`src/rtl/ckp_gen.sv`:
```
// ckp_gen - crankshaft/camshaft signal generator.
//
// Produces a toothed-wheel CKP waveform (TOOTH_NUM positions, of which the
// last GAP_NUM are missing) and a cam level that toggles once per crank
// revolution. The tooth period is given in clocks and is double-buffered:
// writes land in a shadow register, and the active period reloads from it
// only at tooth boundaries. This keeps every tooth whole.
//
// Optional feature (macro CKP_GEN_ACCEL_EN): adds a signed delta_in port.
// At each boundary with no period write since the previous boundary, the
// period becomes shadow + delta_in, saturated to [2, 2^PERIOD_WIDTH-1].
// The shadow register takes the same value, so the period ramps linearly.
//
// Ports:
//   clk        module clock
//   rst        asynchronous reset, active-low
//   ena        run request (level); sampled at start and at tooth boundaries
//   period_wr  one-clock strobe, loads period_in into the shadow register
//   period_in  tooth period in clocks (1 is clamped to 2, 0 stops the wheel)
//   delta_in   signed per-tooth period increment (CKP_GEN_ACCEL_EN only)
//   cap        CKP waveform, registered (falling edge = main edge)
//   cam        cam phase level
//   tooth_cnt  current tooth index 0..TOOTH_NUM-1
//   rev_strobe one-clock pulse in the first cycle of tooth 0
//   running    generator active
//   dbg_state  FSM state (0 = IDLE, 1 = RUN)
module ckp_gen #(
  parameter int TOOTH_NUM    = 60,
  parameter int GAP_NUM      = 2,
  parameter int TCNT_WIDTH   = 6,
  parameter int PERIOD_WIDTH = 24
) (
  input  logic                           clk,
  input  logic                           rst,
  input  logic                           ena,
  input  logic                           period_wr,
  input  logic [PERIOD_WIDTH-1:0]        period_in,
`ifdef CKP_GEN_ACCEL_EN
  input  logic signed [PERIOD_WIDTH-1:0] delta_in,
`endif
  output logic                           cap,
  output logic                           cam,
  output logic [TCNT_WIDTH-1:0]          tooth_cnt,
  output logic                           rev_strobe,
  output logic                           running,
  output logic                           dbg_state
);

  localparam logic [PERIOD_WIDTH-1:0] P_ONE  = PERIOD_WIDTH'(1);
  localparam logic [PERIOD_WIDTH-1:0] P_MIN  = PERIOD_WIDTH'(2);
  localparam logic [TCNT_WIDTH-1:0]   T_LAST = TCNT_WIDTH'(TOOTH_NUM - 1);
  localparam logic [TCNT_WIDTH-1:0]   T_GAP  = TCNT_WIDTH'(TOOTH_NUM - GAP_NUM);

  typedef enum logic {S_IDLE = 1'b0, S_RUN = 1'b1} state_t;

  state_t                  r_state, w_state_nxt;
  logic [PERIOD_WIDTH-1:0] r_shadow, w_shadow_nxt;
  logic [PERIOD_WIDTH-1:0] r_active, w_active_nxt;
  logic [PERIOD_WIDTH-1:0] r_pcnt, w_pcnt_nxt;
  logic [TCNT_WIDTH-1:0]   r_tooth, w_tooth_nxt;
  logic                    r_cam, w_cam_nxt;
  logic                    r_rev, w_rev_nxt;
  logic                    r_run, w_run_nxt;
  logic                    r_cap, w_cap_nxt;

  logic [PERIOD_WIDTH-1:0] w_wr_val;
  logic [PERIOD_WIDTH-1:0] w_reload;
  logic                    w_start;
  logic                    w_boundary;

  // A period of 1 cannot produce a high and a low phase, so it becomes 2.
  assign w_wr_val   = (period_in == P_ONE) ? P_MIN : period_in;
  assign w_start    = (r_state == S_IDLE) && ena && (r_shadow != '0);
  assign w_boundary = (r_state == S_RUN) && (r_pcnt == r_active - P_ONE);

`ifdef CKP_GEN_ACCEL_EN
  logic                           r_wr_seen, w_wr_seen_nxt;
  logic signed [PERIOD_WIDTH+1:0] w_sum;
  logic [PERIOD_WIDTH-1:0]        w_ramp;

  // Two guard bits hold the full range of unsigned shadow plus signed delta.
  // The top bit flags a negative sum and the next bit flags an overflow.
  always_comb begin
    w_sum  = $signed({2'b00, r_shadow}) +
             $signed({{2{delta_in[PERIOD_WIDTH-1]}}, delta_in});
    w_ramp = w_sum[PERIOD_WIDTH-1:0];
    if (w_sum[PERIOD_WIDTH+1])                 w_ramp = P_MIN;
    else if (w_sum[PERIOD_WIDTH])              w_ramp = '1;
    else if (w_sum[PERIOD_WIDTH-1:0] < P_MIN)  w_ramp = P_MIN;
    // An explicit write since the last boundary overrides the ramp.
    w_reload = r_wr_seen ? r_shadow : w_ramp;
  end

  always_comb begin
    w_wr_seen_nxt = r_wr_seen;
    if (w_start || w_boundary) w_wr_seen_nxt = 1'b0;
    // A write that shares the boundary edge counts toward the next boundary.
    if (period_wr)             w_wr_seen_nxt = 1'b1;
  end

  always_ff @(posedge clk or negedge rst) begin
    if (!rst) r_wr_seen <= 1'b0;
    else      r_wr_seen <= w_wr_seen_nxt;
  end
`else
  assign w_reload = r_shadow;
`endif

  always_comb begin
    w_state_nxt  = r_state;
    w_shadow_nxt = r_shadow;
    w_active_nxt = r_active;
    w_pcnt_nxt   = r_pcnt;
    w_tooth_nxt  = r_tooth;
    w_cam_nxt    = r_cam;
    w_rev_nxt    = 1'b0;
    w_run_nxt    = r_run;

    case (r_state)
      S_IDLE: begin
        if (w_start) begin
          w_state_nxt  = S_RUN;
          w_active_nxt = r_shadow;
          w_pcnt_nxt   = '0;
          w_tooth_nxt  = '0;
          w_rev_nxt    = 1'b1;
          w_run_nxt    = 1'b1;
        end
      end
      S_RUN: begin
        if (w_boundary) begin
`ifdef CKP_GEN_ACCEL_EN
          if (!r_wr_seen) w_shadow_nxt = w_ramp;
`endif
          w_pcnt_nxt = '0;
          if (!ena || (w_reload == '0)) begin
            w_state_nxt = S_IDLE;
            w_run_nxt   = 1'b0;
            w_tooth_nxt = '0;
          end else begin
            w_active_nxt = w_reload;
            if (r_tooth == T_LAST) begin
              w_tooth_nxt = '0;
              w_cam_nxt   = ~r_cam;
              w_rev_nxt   = 1'b1;
            end else begin
              w_tooth_nxt = r_tooth + TCNT_WIDTH'(1);
            end
          end
        end else begin
          w_pcnt_nxt = r_pcnt + P_ONE;
        end
      end
      default: w_state_nxt = S_IDLE;
    endcase

    // The write lands after the reload decision, so a write that shares
    // the boundary edge first takes effect at the following boundary.
    if (period_wr) w_shadow_nxt = w_wr_val;

    // Decoding the next state keeps cap aligned with tooth_cnt and pcnt.
    w_cap_nxt = w_run_nxt && (w_tooth_nxt < T_GAP) &&
                (w_pcnt_nxt < (w_active_nxt >> 1));
  end

  always_ff @(posedge clk or negedge rst) begin
    if (!rst) begin
      r_state  <= S_IDLE;
      r_shadow <= '0;
      r_active <= '0;
      r_pcnt   <= '0;
      r_tooth  <= '0;
      r_cam    <= 1'b0;
      r_rev    <= 1'b0;
      r_run    <= 1'b0;
      r_cap    <= 1'b0;
    end else begin
      r_state  <= w_state_nxt;
      r_shadow <= w_shadow_nxt;
      r_active <= w_active_nxt;
      r_pcnt   <= w_pcnt_nxt;
      r_tooth  <= w_tooth_nxt;
      r_cam    <= w_cam_nxt;
      r_rev    <= w_rev_nxt;
      r_run    <= w_run_nxt;
      r_cap    <= w_cap_nxt;
    end
  end

  assign cap        = r_cap;
  assign cam        = r_cam;
  assign tooth_cnt  = r_tooth;
  assign rev_strobe = r_rev;
  assign running    = r_run;
  assign dbg_state  = (r_state == S_RUN);

endmodule
```
`config.mk`:
```
export PLATFORM = asap7
export DESIGN_NAME = ckp_gen
export DESIGN_NICKNAME = d
export VERILOG_FILES = /design/src/rtl/ckp_gen.sv
export SDC_FILE = /design/constraint.sdc
export NUM_CORES = 1
export LEC_CHECK = 0
export ABC_AREA = 1
export BUFFER_PORTS_ARGS = -buffer_cell BUFx2_ASAP7_75t_R
export CAP_MARGIN = 25
export CORE_AREA = 1 1 22.1 13.9
export CORNER = BC
export DETAILED_ROUTE_END_ITERATION = 6
export DIE_AREA = 0 0 23.1 14.9
export GPL_ROUTABILITY_DRIVEN = 0
export GPL_TIMING_DRIVEN = 0
export HOLD_SLACK_MARGIN = 2.0
export PLACE_DENSITY = 0.59
export SLEW_MARGIN = 20
export SYNTH_ARGS = -nofsm -noshare
export SYNTH_HDL_FRONTEND = slang
export SYNTH_SLANG_ARGS = --single-unit
```
`constraint.sdc`:
```
# times in ps, capacitances in fF
create_clock -name clk -period 443 [get_ports clk]
set_input_delay 66.45 -clock clk [delete_from_list [all_inputs] [get_ports clk]]
set_output_delay 66.45 -clock clk [all_outputs]
set_load 1 [all_outputs]
```
Word-level counts from Yosys, hierarchy flattened --
Index checks and enable logic that the tools add are counted.
Cells by class: add/subtract/negate cells 3, multipliers 0, div/mod/pow operators 0, magnitude comparators 2, equal/unequal tests 6, shift-type cells 0, multiplexer cells 25, bitwise logic cells 3, reductions and logical operators 11
Operators with widths (count):
- 24-bit 2-to-1 mux | 6
- 24-bit one-hot mux with 2 select lines | 2
- 24-bit by 1-bit adder with 24-bit output (second input constant) | 1
- 24-bit by 1-bit equality test with 1-bit output (second input constant) | 1
- 24-bit equality test | 1
- 24-bit zero test | 1
- 24-bit by 23-bit less-than comparator with 1-bit output | 1
- 6-bit 2-to-1 mux | 4
- 24-bit nonzero test | 1
- 24-bit by 1-bit subtractor with 24-bit output (second input constant) | 1
- 6-bit one-hot mux with 2 select lines | 1
- 1-bit 2-to-1 mux | 9
- 6-bit by 1-bit adder with 6-bit output (second input constant) | 1
- 6-bit equality test (second input constant) | 1
- 6-bit less-than comparator (second input constant) | 1
- 1-bit one-hot mux with 2 select lines | 3
- 1-bit logical AND | 5
- 2-bit inequality test (second input constant) | 2
- 4-bit AND reduction | 1
- 1-bit inverter | 3
- 3-bit AND reduction | 1
- 2-bit by 1-bit inequality test with 1-bit output (second input constant) | 1
- 1-bit zero test | 1
- 1-bit logical OR | 1
Storage, ports and cells: register bits 83, bits in latches 0, bits in writable memories 0, bits in read-only memories 0, input bits 28, output and inout port bits 11, memories kept 0

Logic depth before layout (Yosys ltp) --
Gate-level depths: netlist (run 1).
depth after elaboration 8, depth in mapped cells 24, gate-level depth less buffers 21

Least setup slack after synthesis (run 1) --
Ideal clock, no wire load.
path kind reg-to-reg, start register r_active[4], end register r_cap (netlist: cap), library setup time 14.8 ps, arrival 387.9 ps, data required time 428.2 ps, path slack 40.3 ps, cell stages (with the launch flop) 23, buffers on the path 2, path through DFFASRHQNx1 > NAND2x1 > NOR2x2 > NAND2x2 > NOR2x1 > NAND2x1 > OAI21x1 > NAND2x1 > NOR3x1 > NAND2x1 > OAI21x1 > BUFx6f > NAND2x2 > BUFx6f > NAND2x1 > AOI21x1 > NOR2x1 > AND2x2 > NAND2x1 > NOR2x1 > NAND2x1 > NOR2x1 > NOR2x2
Between the ends: longest elaborated chain between the ends 8
RTL lines:
- start, declared | RTL line 58 | logic [PERIOD_WIDTH-1:0] r_active, w_active_nxt;
- start signal, assigned | RTL line 180 | r_active <= w_active_nxt;
- branches (longest 7 deep; another with 24-bit by 1-bit subtractor with 24-bit output)
- 1-bit logical AND * | RTL line 162 | w_cap_nxt = w_run_nxt && (w_tooth_nxt < T_GAP) &&
- net w_cap_nxt | RTL line 64 | logic r_cap, w_cap_nxt;
- end signal, assigned | RTL line 186 | r_cap <= w_cap_nxt;
- end, declared | RTL line 64
Mark *: on every way through the listed nets, which the timed path passes. The select of a mux whose other input is x is not followed. A chain may end at the register's enable or synchronous reset.

Worst setup path in the final report (run 1) --
start register r_active[3], end register r_cap (netlist: cap)
The elaborated chain is that of the path after synthesis.

==> flow_summary_export.csv, run 1 <==
group,metric,value,unit
synth,yosysTopAreaCellShare,0.300,
sta,finClkSkew,4.51,ps
worst_setup_path,worstPathMaxFanout,10,
die,fp.dieH,14.9,µm
detailed_routing,viasPerCell,6.74,
synth,synthCells,829,
global_route,grt_pass1_vias,6276,
clock_network,cts_tree,"built",
synth,postSynth.asyncResetShare,1.00,
worst_setup_path,cpPeakStageDelay,41,ps
worst_setup_path,endpoint_kind,"register",
clock_network,htreeDepth,3,
worst_setup_path,r2r-start,"r_active[3]",
detailed_routing,ant_nets,0,
synth,yosysTopAreaCell,"DFFASRHQNx1",
layout,fin_nets,1018,
detailed_routing,dr.first_iter.drc_count,137,
detailed_routing,first_pass_iters,3,
global_route,grtUsagem3,0.122,
synth,yosys-top-cells-area,"DFFASRHQNx1, NAND2x1, NOR2x1",
global_route,grt_use_m2,0.248,
synth,synth-main-ff-cell,"DFFASRHQNx1",
sta,slew_headroom,0.755,
die,initial_core_util,0.393,
clock_network,insertion_delay,53,ps
layout,final_cell_mix,"NAND2x1, NOR2x1, INVx1, DFFASRHQNx1, TIEHIx1",
worst_setup_path,cp_slowest_cell,"DFFASRHQNx1",
clock_network,clk_pin_slew,19,ps
power,powerDensity,5910,nW/µm²
power,p_leak,73.4,nW
synth,ys_ff_latch,83,
die,rows,47,
global_route,grt-busiest-layer,"M2",
placed_design,hpwl,1900,µm
sta,grt_setup_unrepaired,"no",
detailed_routing,post_drt_wl_per_cell,2.16,µm
worst_setup_path,crit_path_cell_trace,"BUFx3 -> NAND2x2 -> NOR2x2 -> BUFx3 -> NAND2x2 -> BUFx3 -> NOR3x1 -> XOR2x2 -> NAND2x1 -> NOR3x1 -> NAND2x1 -> OAI21x1 -> BUFx6f -> NAND2x2 -> BUFx6f -> NAND2x1 -> AOI21x1 -> NOR2x1 -> NOR2x1 -> NAND2x1 -> NOR2x1 -> NAND2x1 -> NOR2x1 -> NOR2x2",
clock_network,cts_buffer_depth,2,
global_route,grt_usage,0.0845,
synth,synth_area_per_cell,0.127,µm²
worst_setup_path,timing.rr.end,"cap",
global_route,grtUsagem4,0.0420,
synth,synth-seq-area-share,0.300,
die,core_area,267,µm²
worst_setup_path,cp-start-kind,"register",
detailed_routing,vias,7337,
worst_setup_path,worstSetupPathType,"register to register",
die,dieArea,344,µm²
flow_run,drv_cap,0,
clock_network,cts_made_buffers,9,
layout,final_layout_size_suffix_gt1_frac,0.248,
detailed_routing,wirelength,2360,µm
worst_setup_path,required,483,ps
sta,period_share,0.959,
worst_setup_path,crit_family,"simple AND/OR/NAND/NOR gates",
placed_design,post-place-ws,-15.6,ps
sta,fin_crit,425,ps
die,die_x,23.1,µm
sta,slew_violations,0,
clock_network,cts_sinks,83,
detailed_routing,drc,0,
sta,fmax,2350,MHz
power,peakVddDrop,0.00223,V
worst_setup_path,reg2reg_depth,24,
worst_setup_path,arrival,465,ps
synth,synth_cell_type_count,36,
sta,finalHoldViolCount,0,
global_route,grt_max_degree,37,
sta,setup_violations,0,
placed_design,port_buffers,37,
sta,worst_slew_pin_slew,78.5,ps
synth,yosys_warnings,1,
global_route,grt-ovfl-total,0,
outcome,status,"finished, final reports clean",
synth,syn_area,105,µm²
worst_setup_path,crit_buf_inv,5,
worst_hold_path,hold_path.class,"input port to async pin",
layout,area_growth,14.1,%
layout,antennaDiodeCount,0,
global_route,grt_pass1_wl,3550,µm
die,ios,39,
clock_network,root_buffer,"BUFx4",
worst_setup_path,critPathMostFrequentCell,"NAND2x1",
worst_setup_path,ff2ff_setup_slack,18,ps
sta,finalWorstSetupSlack,18.0,ps
sta,hold_ws,13.6,ps
## flip-flops by register name, indices dropped and copies added (netlist names)
signal      count
cap             1
dbg_state       1
tooth_cnt       6
cam             1
r_shadow       24
r_pcnt         24
rev_strobe      1
running         1
r_active       24
## cell families after synthesis
group | after synthesis | synth area share
and+or+nand+nor | 376 | 0.356
DFF | 83 | 0.300
xor gates and xnor gates | 71 | 0.109
other | 1 | 0.000417
buffers and inverters | 147 | 0.0763
AOI/OAI and AO/OA | 151 | 0.158
## how the worst max path moves through the flow
stage | from | to | cells past startpoint
after CTS | r_active[1] | cap | 24
after detailed placement | r_active[4] | cap | 21
final | r_active[3] | cap | 24
after global routing | r_active[3] | cap | 25
after global placement | r_active[4] | cap | 21
after floorplan | r_active[4] | cap | 22
## cell type report
class,instances,area [µm²]
Timing Repair Buffer,68,6.12
Clock buffer,11,1.39
Tie cell,83,3.63
Sequential cell,83,31.5
Clock inverter,5,0.700
Tap cell,94,2.74
Fill cell,1405,147
Inverter,121,5.31
Buffer,26,2.76
Multi-Input combinational cell,598,65.7
## worst register-to-register path: stages (launching register included)
cell and delay (ps):
DFFASRHQNx1 41, BUFx3 20, NAND2x2 17, NOR2x2 15, BUFx3 17, NAND2x2 15, BUFx3 19, NOR3x1 11
XOR2x2 27, NAND2x1 8, NOR3x1 10, NAND2x1 8, OAI21x1 10, BUFx6f 17, NAND2x2 27, BUFx6f 25
NAND2x1 27, AOI21x1 13, NOR2x1 11, NOR2x1 9, NAND2x1 18, NOR2x1 16, NAND2x1 13, NOR2x1 12
NOR2x2 9
## metrics by stage
stage	TNS, ps	cell area (µm²)	cells	util	power (mW)
global placement	-13.4	114	1042	0.427	0.508
global route	0	120	1089	0.448	0.735
detailed placement	-15.6	115	1044	0.429	0.512
floorplan	0	109	911	-	0.472
finish	0	120	1089	0.448	0.708
CTS	0	117	1066	0.439	0.712
## metal layers
layer,share of wire,wire [µm]
M2,0.51,1200
M3,0.38,892
M4,0.10,245
M5,0.0081,19
M6,0,0
M7,0,0
## cells in the mapped netlist (7+ instances only)
library cell  number
AND2x2            23
NAND2x1          127
BUFx6f             7
OAI21x1           44
AOI21x1           52
NOR3x1            10
NOR2x2             8
NAND2x2           18
AND3x1            13
AO21x1            40
AND4x1             7
BUFx2             13
NOR2x1           127
NAND3x1           23
INVx1            120
DFFASRHQNx1       83
OR4x1              8
XNOR2x2           19
XOR2x2            51
## repair_timing
item / CTS / global route
pin swaps: 0 / 9
setup buffers: 6 / 23
hold buffers: 0 / 0
resized for setup: 0 / 6
endpoints found under the setup margin: 1 / 1
## report_power, final
part | total (mW) | internal (mW) | switching (mW)
Sequential | 0.265 | 0.239 | 0.0256
Clock | 0.201 | 0.0874 | 0.114
Combinational | 0.242 | 0.105 | 0.137
Note: power is estimated with default switching activity, not from simulation.
==> inputs of run 2 (changes only) <==
PLACE_DENSITY = not set   (was 0.59)
==> flow_summary_export.csv, run 2 (same netlist as run 1, synthesis figures left out) <==
group,metric,value,unit
worst_hold_path,hold_path.class,"input port to async pin",
layout,fin_nets,1021,
worst_setup_path,worstPathMaxFanout,10,
global_route,grt_max_degree,38,
sta,period_share,0.957,
sta,fmax,2360,MHz
worst_setup_path,worstSetupPathType,"register to register",
die,ios,39,
global_route,grt_pass1_wl,3530,µm
detailed_routing,dr.first_iter.drc_count,126,
clock_network,clk_pin_slew,22,ps
clock_network,htreeDepth,3,
clock_network,cts_buffer_depth,2,
sta,slew_violations,0,
layout,final_cell_mix,"NAND2x1, NOR2x1, INVx1, DFFASRHQNx1, TIEHIx1",
die,die_x,23.1,µm
die,core_area,267,µm²
sta,fin_crit,424,ps
flow_run,drv_cap,0,
placed_design,post-place-ws,-13.8,ps
global_route,grt_usage,0.0839,
global_route,grt-ovfl-total,0,
detailed_routing,post_drt_wl_per_cell,2.15,µm
sta,slew_headroom,0.754,
detailed_routing,wirelength,2350,µm
worst_setup_path,cp-start-kind,"register",
worst_setup_path,endpoint_kind,"register",
die,fp.dieH,14.9,µm
power,report.power.total,0.691,mW
power,p_leak,73.2,nW
outcome,status,"finished, final reports clean",
layout,area_growth,14.0,%
layout,final_layout_size_suffix_gt1_frac,0.248,
sta,finClkSkew,4.37,ps
die,dieArea,344,µm²
clock_network,cts_made_buffers,9,
clock_network,postCtsHoldBufs,0,
clock_network,insertion_delay,53,ps
layout,final_area,120,µm²
clock_network,cts_tree,"built",
die,initial_core_util,0.393,
global_route,grt_pass1_vias,6291,
layout,nFillCells,1416,
placed_design,placed_area,115,µm²
power,powerDensity,5770,nW/µm²
placed_design,port_buffers,37,
detailed_routing,drc,0,
clock_network,root_buffer,"BUFx4",
layout,reg.largest.list,"r_active: 24 flops, r_pcnt: 24 flops, r_shadow: 24 flops",
detailed_routing,ant_nets,0,
power,peakVddDrop,0.00258,V
sta,setup_violations,0,
sta,worst_slew_pin_slew,78.8,ps
die,rows,47,
detailed_routing,viasPerCell,6.69,
clock_network,cts_sinks,83,
sta,grt_setup_unrepaired,"no",
sta,finalWorstSetupSlack,19.1,ps
layout,antennaDiodeCount,0,
worst_setup_path,required,482,ps
detailed_routing,first_pass_iters,4,
worst_setup_path,arrival,463,ps
sta,finalHoldViolCount,0,
detailed_routing,vias,7301,
placed_design,hpwl,1890,µm
-- run 2: cell types whose count changed in the layout (fill, tap and decap cells not counted), sizes merged --
cell,change
INV,+1
BUF,+2
-- run 2: worst paths after layout --
check                               from      endpoint  slack, ps  cells past startpoint
max                          r_active[1]           cap         19                     24
min                                  rst  tooth_cnt[5]         13                      1
max reg2reg                  r_active[1]           cap         19                     24
min reg2reg                 tooth_cnt[5]  tooth_cnt[5]         42                      1
max in group asynchronous            rst   r_shadow[1]        347                      3
min in group clk           period_in[10]  r_shadow[10]         26                      2
-- run 2: layer usage --
| layer | GRT usage | vias up | routed length (µm) |
|---|---|---|---|
| M6 | 0 | 0 | 0 |
| M2 | 0.249 | 4065 | 1170 |
| M1 | - | 2836 | - |
| M4 | 0.0330 | 24 | 241 |
| M5 | 0.0105 | 0 | 20 |
| M3 | 0.124 | 376 | 914 |
| M7 | 0 | - | 0 |
-- run 2: timing repair --
action,in CTS,in global routing
pin swaps,2,10
gates resized for setup,0,3
setup buffers,7,24
hold endpoints to repair,0,0
cloned,0,1
setup endpoints to repair,1,1
-- run 2: cell type report --
class | instances | area [µm²] | share of cell area
well taps | 94 | 2.74 | 0.0229
clock inverters | 6 | 0.787 | 0.00658
tie cells | 83 | 3.63 | 0.0303
inverters | 121 | 5.31 | 0.0444
flip-flops and latches | 83 | 31.5 | 0.263
multi-input cells | 598 | 65.6 | 0.548
plain buffers | 26 | 2.73 | 0.0228
repair buffers | 71 | 6.31 | 0.0528
clock buffers | 10 | 1.09 | 0.00914
-- run 2: critical path, cell delays in order, from the launching register on --
cell	delay, ps
DFFASRHQNx1	45
BUFx6f	18
NAND2x2	13
NOR2x2	15
BUFx12f	19
NAND2x2	10
NOR2x2	15
NAND2x2	11
OR2x2	19
XOR2x1	16
NOR2x1	9
NAND2x1	17
OAI21x1	10
BUFx6f	18
NAND2x2	27
BUFx3	22
NAND2x1	10
NAND2x2	15
XOR2x2	27
NOR2x1	9
NAND2x1	10
NOR2x1	11
NAND2x1	10
NOR2x1	12
NOR2x2	10
-- run 2: per-stage QoR --
step	utilization	std cells	hold WS (ps)	setup TNS (ps)
5_1_grt	0.448	1092	9.77	0
4_1_cts	0.439	1067	11.5	0
2_1_floorplan	-	911	38.7	0
3_5_place_dp	0.429	1044	41.2	-13.8
3_3_place_gp	0.427	1042	41.0	-14.7
6_report	0.448	1092	12.7	0
-- run 2: where the power goes --
part	switching (mW)	internal, mW	total (mW)
logic	0.137	0.105	0.242
registers	0.0252	0.239	0.264
clock network	0.115	0.0690	0.184
total	0.278	0.413	0.691
==> inputs of run 3 (changes only) <==
clock period = 390 ps   (was 443 ps; I/O delays follow)
==> flow_summary_export.csv, run 3 (same netlist as run 1, synthesis figures left out) <==
group,metric,value,unit
outcome,status,"finished with violations",
outcome,failed_checks,"negative setup slack",
layout,final_layout_size_suffix_gt1_frac,0.275,
clock_network,insertion_delay,52,ps
layout,antennaDiodeCount,0,
global_route,grt_usage,0.0857,
placed_design,port_buffers,37,
power,powerDensity,6510,nW/µm²
sta,finalWorstSetupSlack,-26.1,ps
detailed_routing,first_pass_iters,4,
detailed_routing,vias,7338,
die,ios,39,
layout,nFillCells,1388,
power,report.power.total,0.795,mW
worst_setup_path,r2r-start,"r_active[5]",
clock_network,cts_tree,"built",
global_route,grtUsagem3,0.129,
worst_setup_path,required,428,ps
detailed_routing,wl_m4,244,µm
layout,fin_nets,1039,
global_route,grt-busiest-layer,"M2",
clock_network,cts_made_buffers,9,
sta,worst_slew_pin_slew,135,ps
sta,slew_headroom,0.577,
sta,slew_violations,0,
power,p_leak,76.4,nW
sta,fmax,2400,MHz
worst_setup_path,worstSetupPathType,"register to register",
die,fp.dieH,14.9,µm
sta,fin_crit,416,ps
clock_network,postCtsHoldBufs,0,
clock_network,cts_sinks,83,
global_route,grt_use_m2,0.249,
flow_run,drv_cap,0,
detailed_routing,wl_m2,1190,µm
detailed_routing,viasPerCell,6.61,
die,core_area,267,µm²
detailed_routing,drc,0,
detailed_routing,wirelength,2370,µm
clock_network,clk_pin_slew,21,ps
clock_network,root_buffer,"BUFx4",
detailed_routing,dr.first_iter.drc_count,129,
worst_setup_path,cp-start-kind,"register",
die,dieArea,344,µm²
layout,reg.largest.list,"r_active: 24 flops, r_pcnt: 24 flops, r_shadow: 24 flops",
die,initial_core_util,0.393,
worst_hold_path,hold_path.class,"input port to async pin",
worst_setup_path,arrival,454,ps
layout,final_cell_mix,"INVx1, NOR2x1, NAND2x1, DFFASRHQNx1, TIEHIx1",
global_route,grt-ovfl-total,0,
sta,grt_setup_unrepaired,"yes",
global_route,grt_max_degree,44,
sta,setup_violations,1,
worst_setup_path,endpoint_kind,"register",
detailed_routing,ant_nets,0,
global_route,grtUsagem4,0.0342,
global_route,grt_pass1_wl,3640,µm
detailed_routing,post_drt_wl_per_cell,2.13,µm
detailed_routing,m3_length,911,µm
layout,area_growth,16.4,%
clock_network,htreeDepth,3,
layout,fin_util,0.457,
worst_setup_path,worstPathMaxFanout,6,
sta,hold_ws,10.2,ps
die,rows,47,
power,peakVddDrop,0.00236,V
sta,finClkSkew,3.61,ps
clock_network,cts_buffer_depth,2,
die,die_x,23.1,µm
sta,period_share,1.07,
global_route,grt_pass1_vias,6549,
sta,finalHoldViolCount,0,
placed_design,hpwl,1870,µm
worst_setup_path,startpoint,"r_active[5]",
-- run 3: routing by layer --
metal	share of wire	vias to the layer above
M6	0	0
M3	0.38	346
M2	0.50	4090
M1	-	2873
M4	0.10	27
M7	0	-
M5	0.012	2
-- run 3: worst max-delay path, stage by stage (launching register included) --
cell and delay, ps:
DFFASRHQNx1 53, NAND2x1 25, NOR2x2 17, BUFx6f 19, NAND3x2 17, XNOR2x2 29, NAND2x1 11, NOR3x1 16
NAND2x1 12, NOR2x1 13, AOI21x1 24, NOR2x2 22, BUFx6f 24, NAND2x2 12, AOI21x1 9, NOR2x1 11
NOR2x1 9, NAND2x1 16, NOR2x1 16, NAND2x1 13, NOR2x1 12, NOR2x2 10
-- run 3: timing repair --
item	in CTS	in global routing
endpoints found under the hold margin	0	0
endpoints found under the setup margin	1	1
gates cloned	3	0
pin swaps	15	11
setup buffers	33	15
gates resized for setup	17	1
-- run 3: final cells by class --
cell class	instances	area, µm²	share of cell area
plain buffers	26	2.77	0.0227
clock buffers	12	1.40	0.0115
clock inverters	4	0.583	0.00477
inverters	121	5.31	0.0435
multi-input cells	599	66.5	0.544
flip-flops and latches	83	31.5	0.258
well taps	94	2.74	0.0224
tie cells	83	3.63	0.0297
repair buffers	88	7.77	0.0636
-- run 3: through the flow --
step                worst slack, ps  instance area, µm²  instances  TNS (ps)
floorplan                     -11.9                 109        911     -11.9
finish                        -26.1                 122       1110     -26.1
global route                  -38.5                 122       1110     -38.5
CTS                           -17.5                 121       1095     -17.5
detailed placement            -64.9                 115       1043     -64.9
global placement              -64.4                 114       1042     -64.4
-- run 3: path summary, 6_finish.rpt --
kind	cells past startpoint	end	slack, ps
max	21	cap	-26
max reg2reg	21	cap	-26
min in group clk	2	r_shadow[10]	18
min reg2reg	1	tooth_cnt[5]	41
max in group asynchronous	2	r_shadow[10]	290
min	1	tooth_cnt[4]	10
-- run 3: power by group --
part | switching (mW) | leakage, nW | internal, mW
logic | 0.156 | 65.4 | 0.119
clock network | 0.124 | 1.40 | 0.0945
registers | 0.0293 | 9.58 | 0.272
total | 0.309 | 76.4 | 0.486
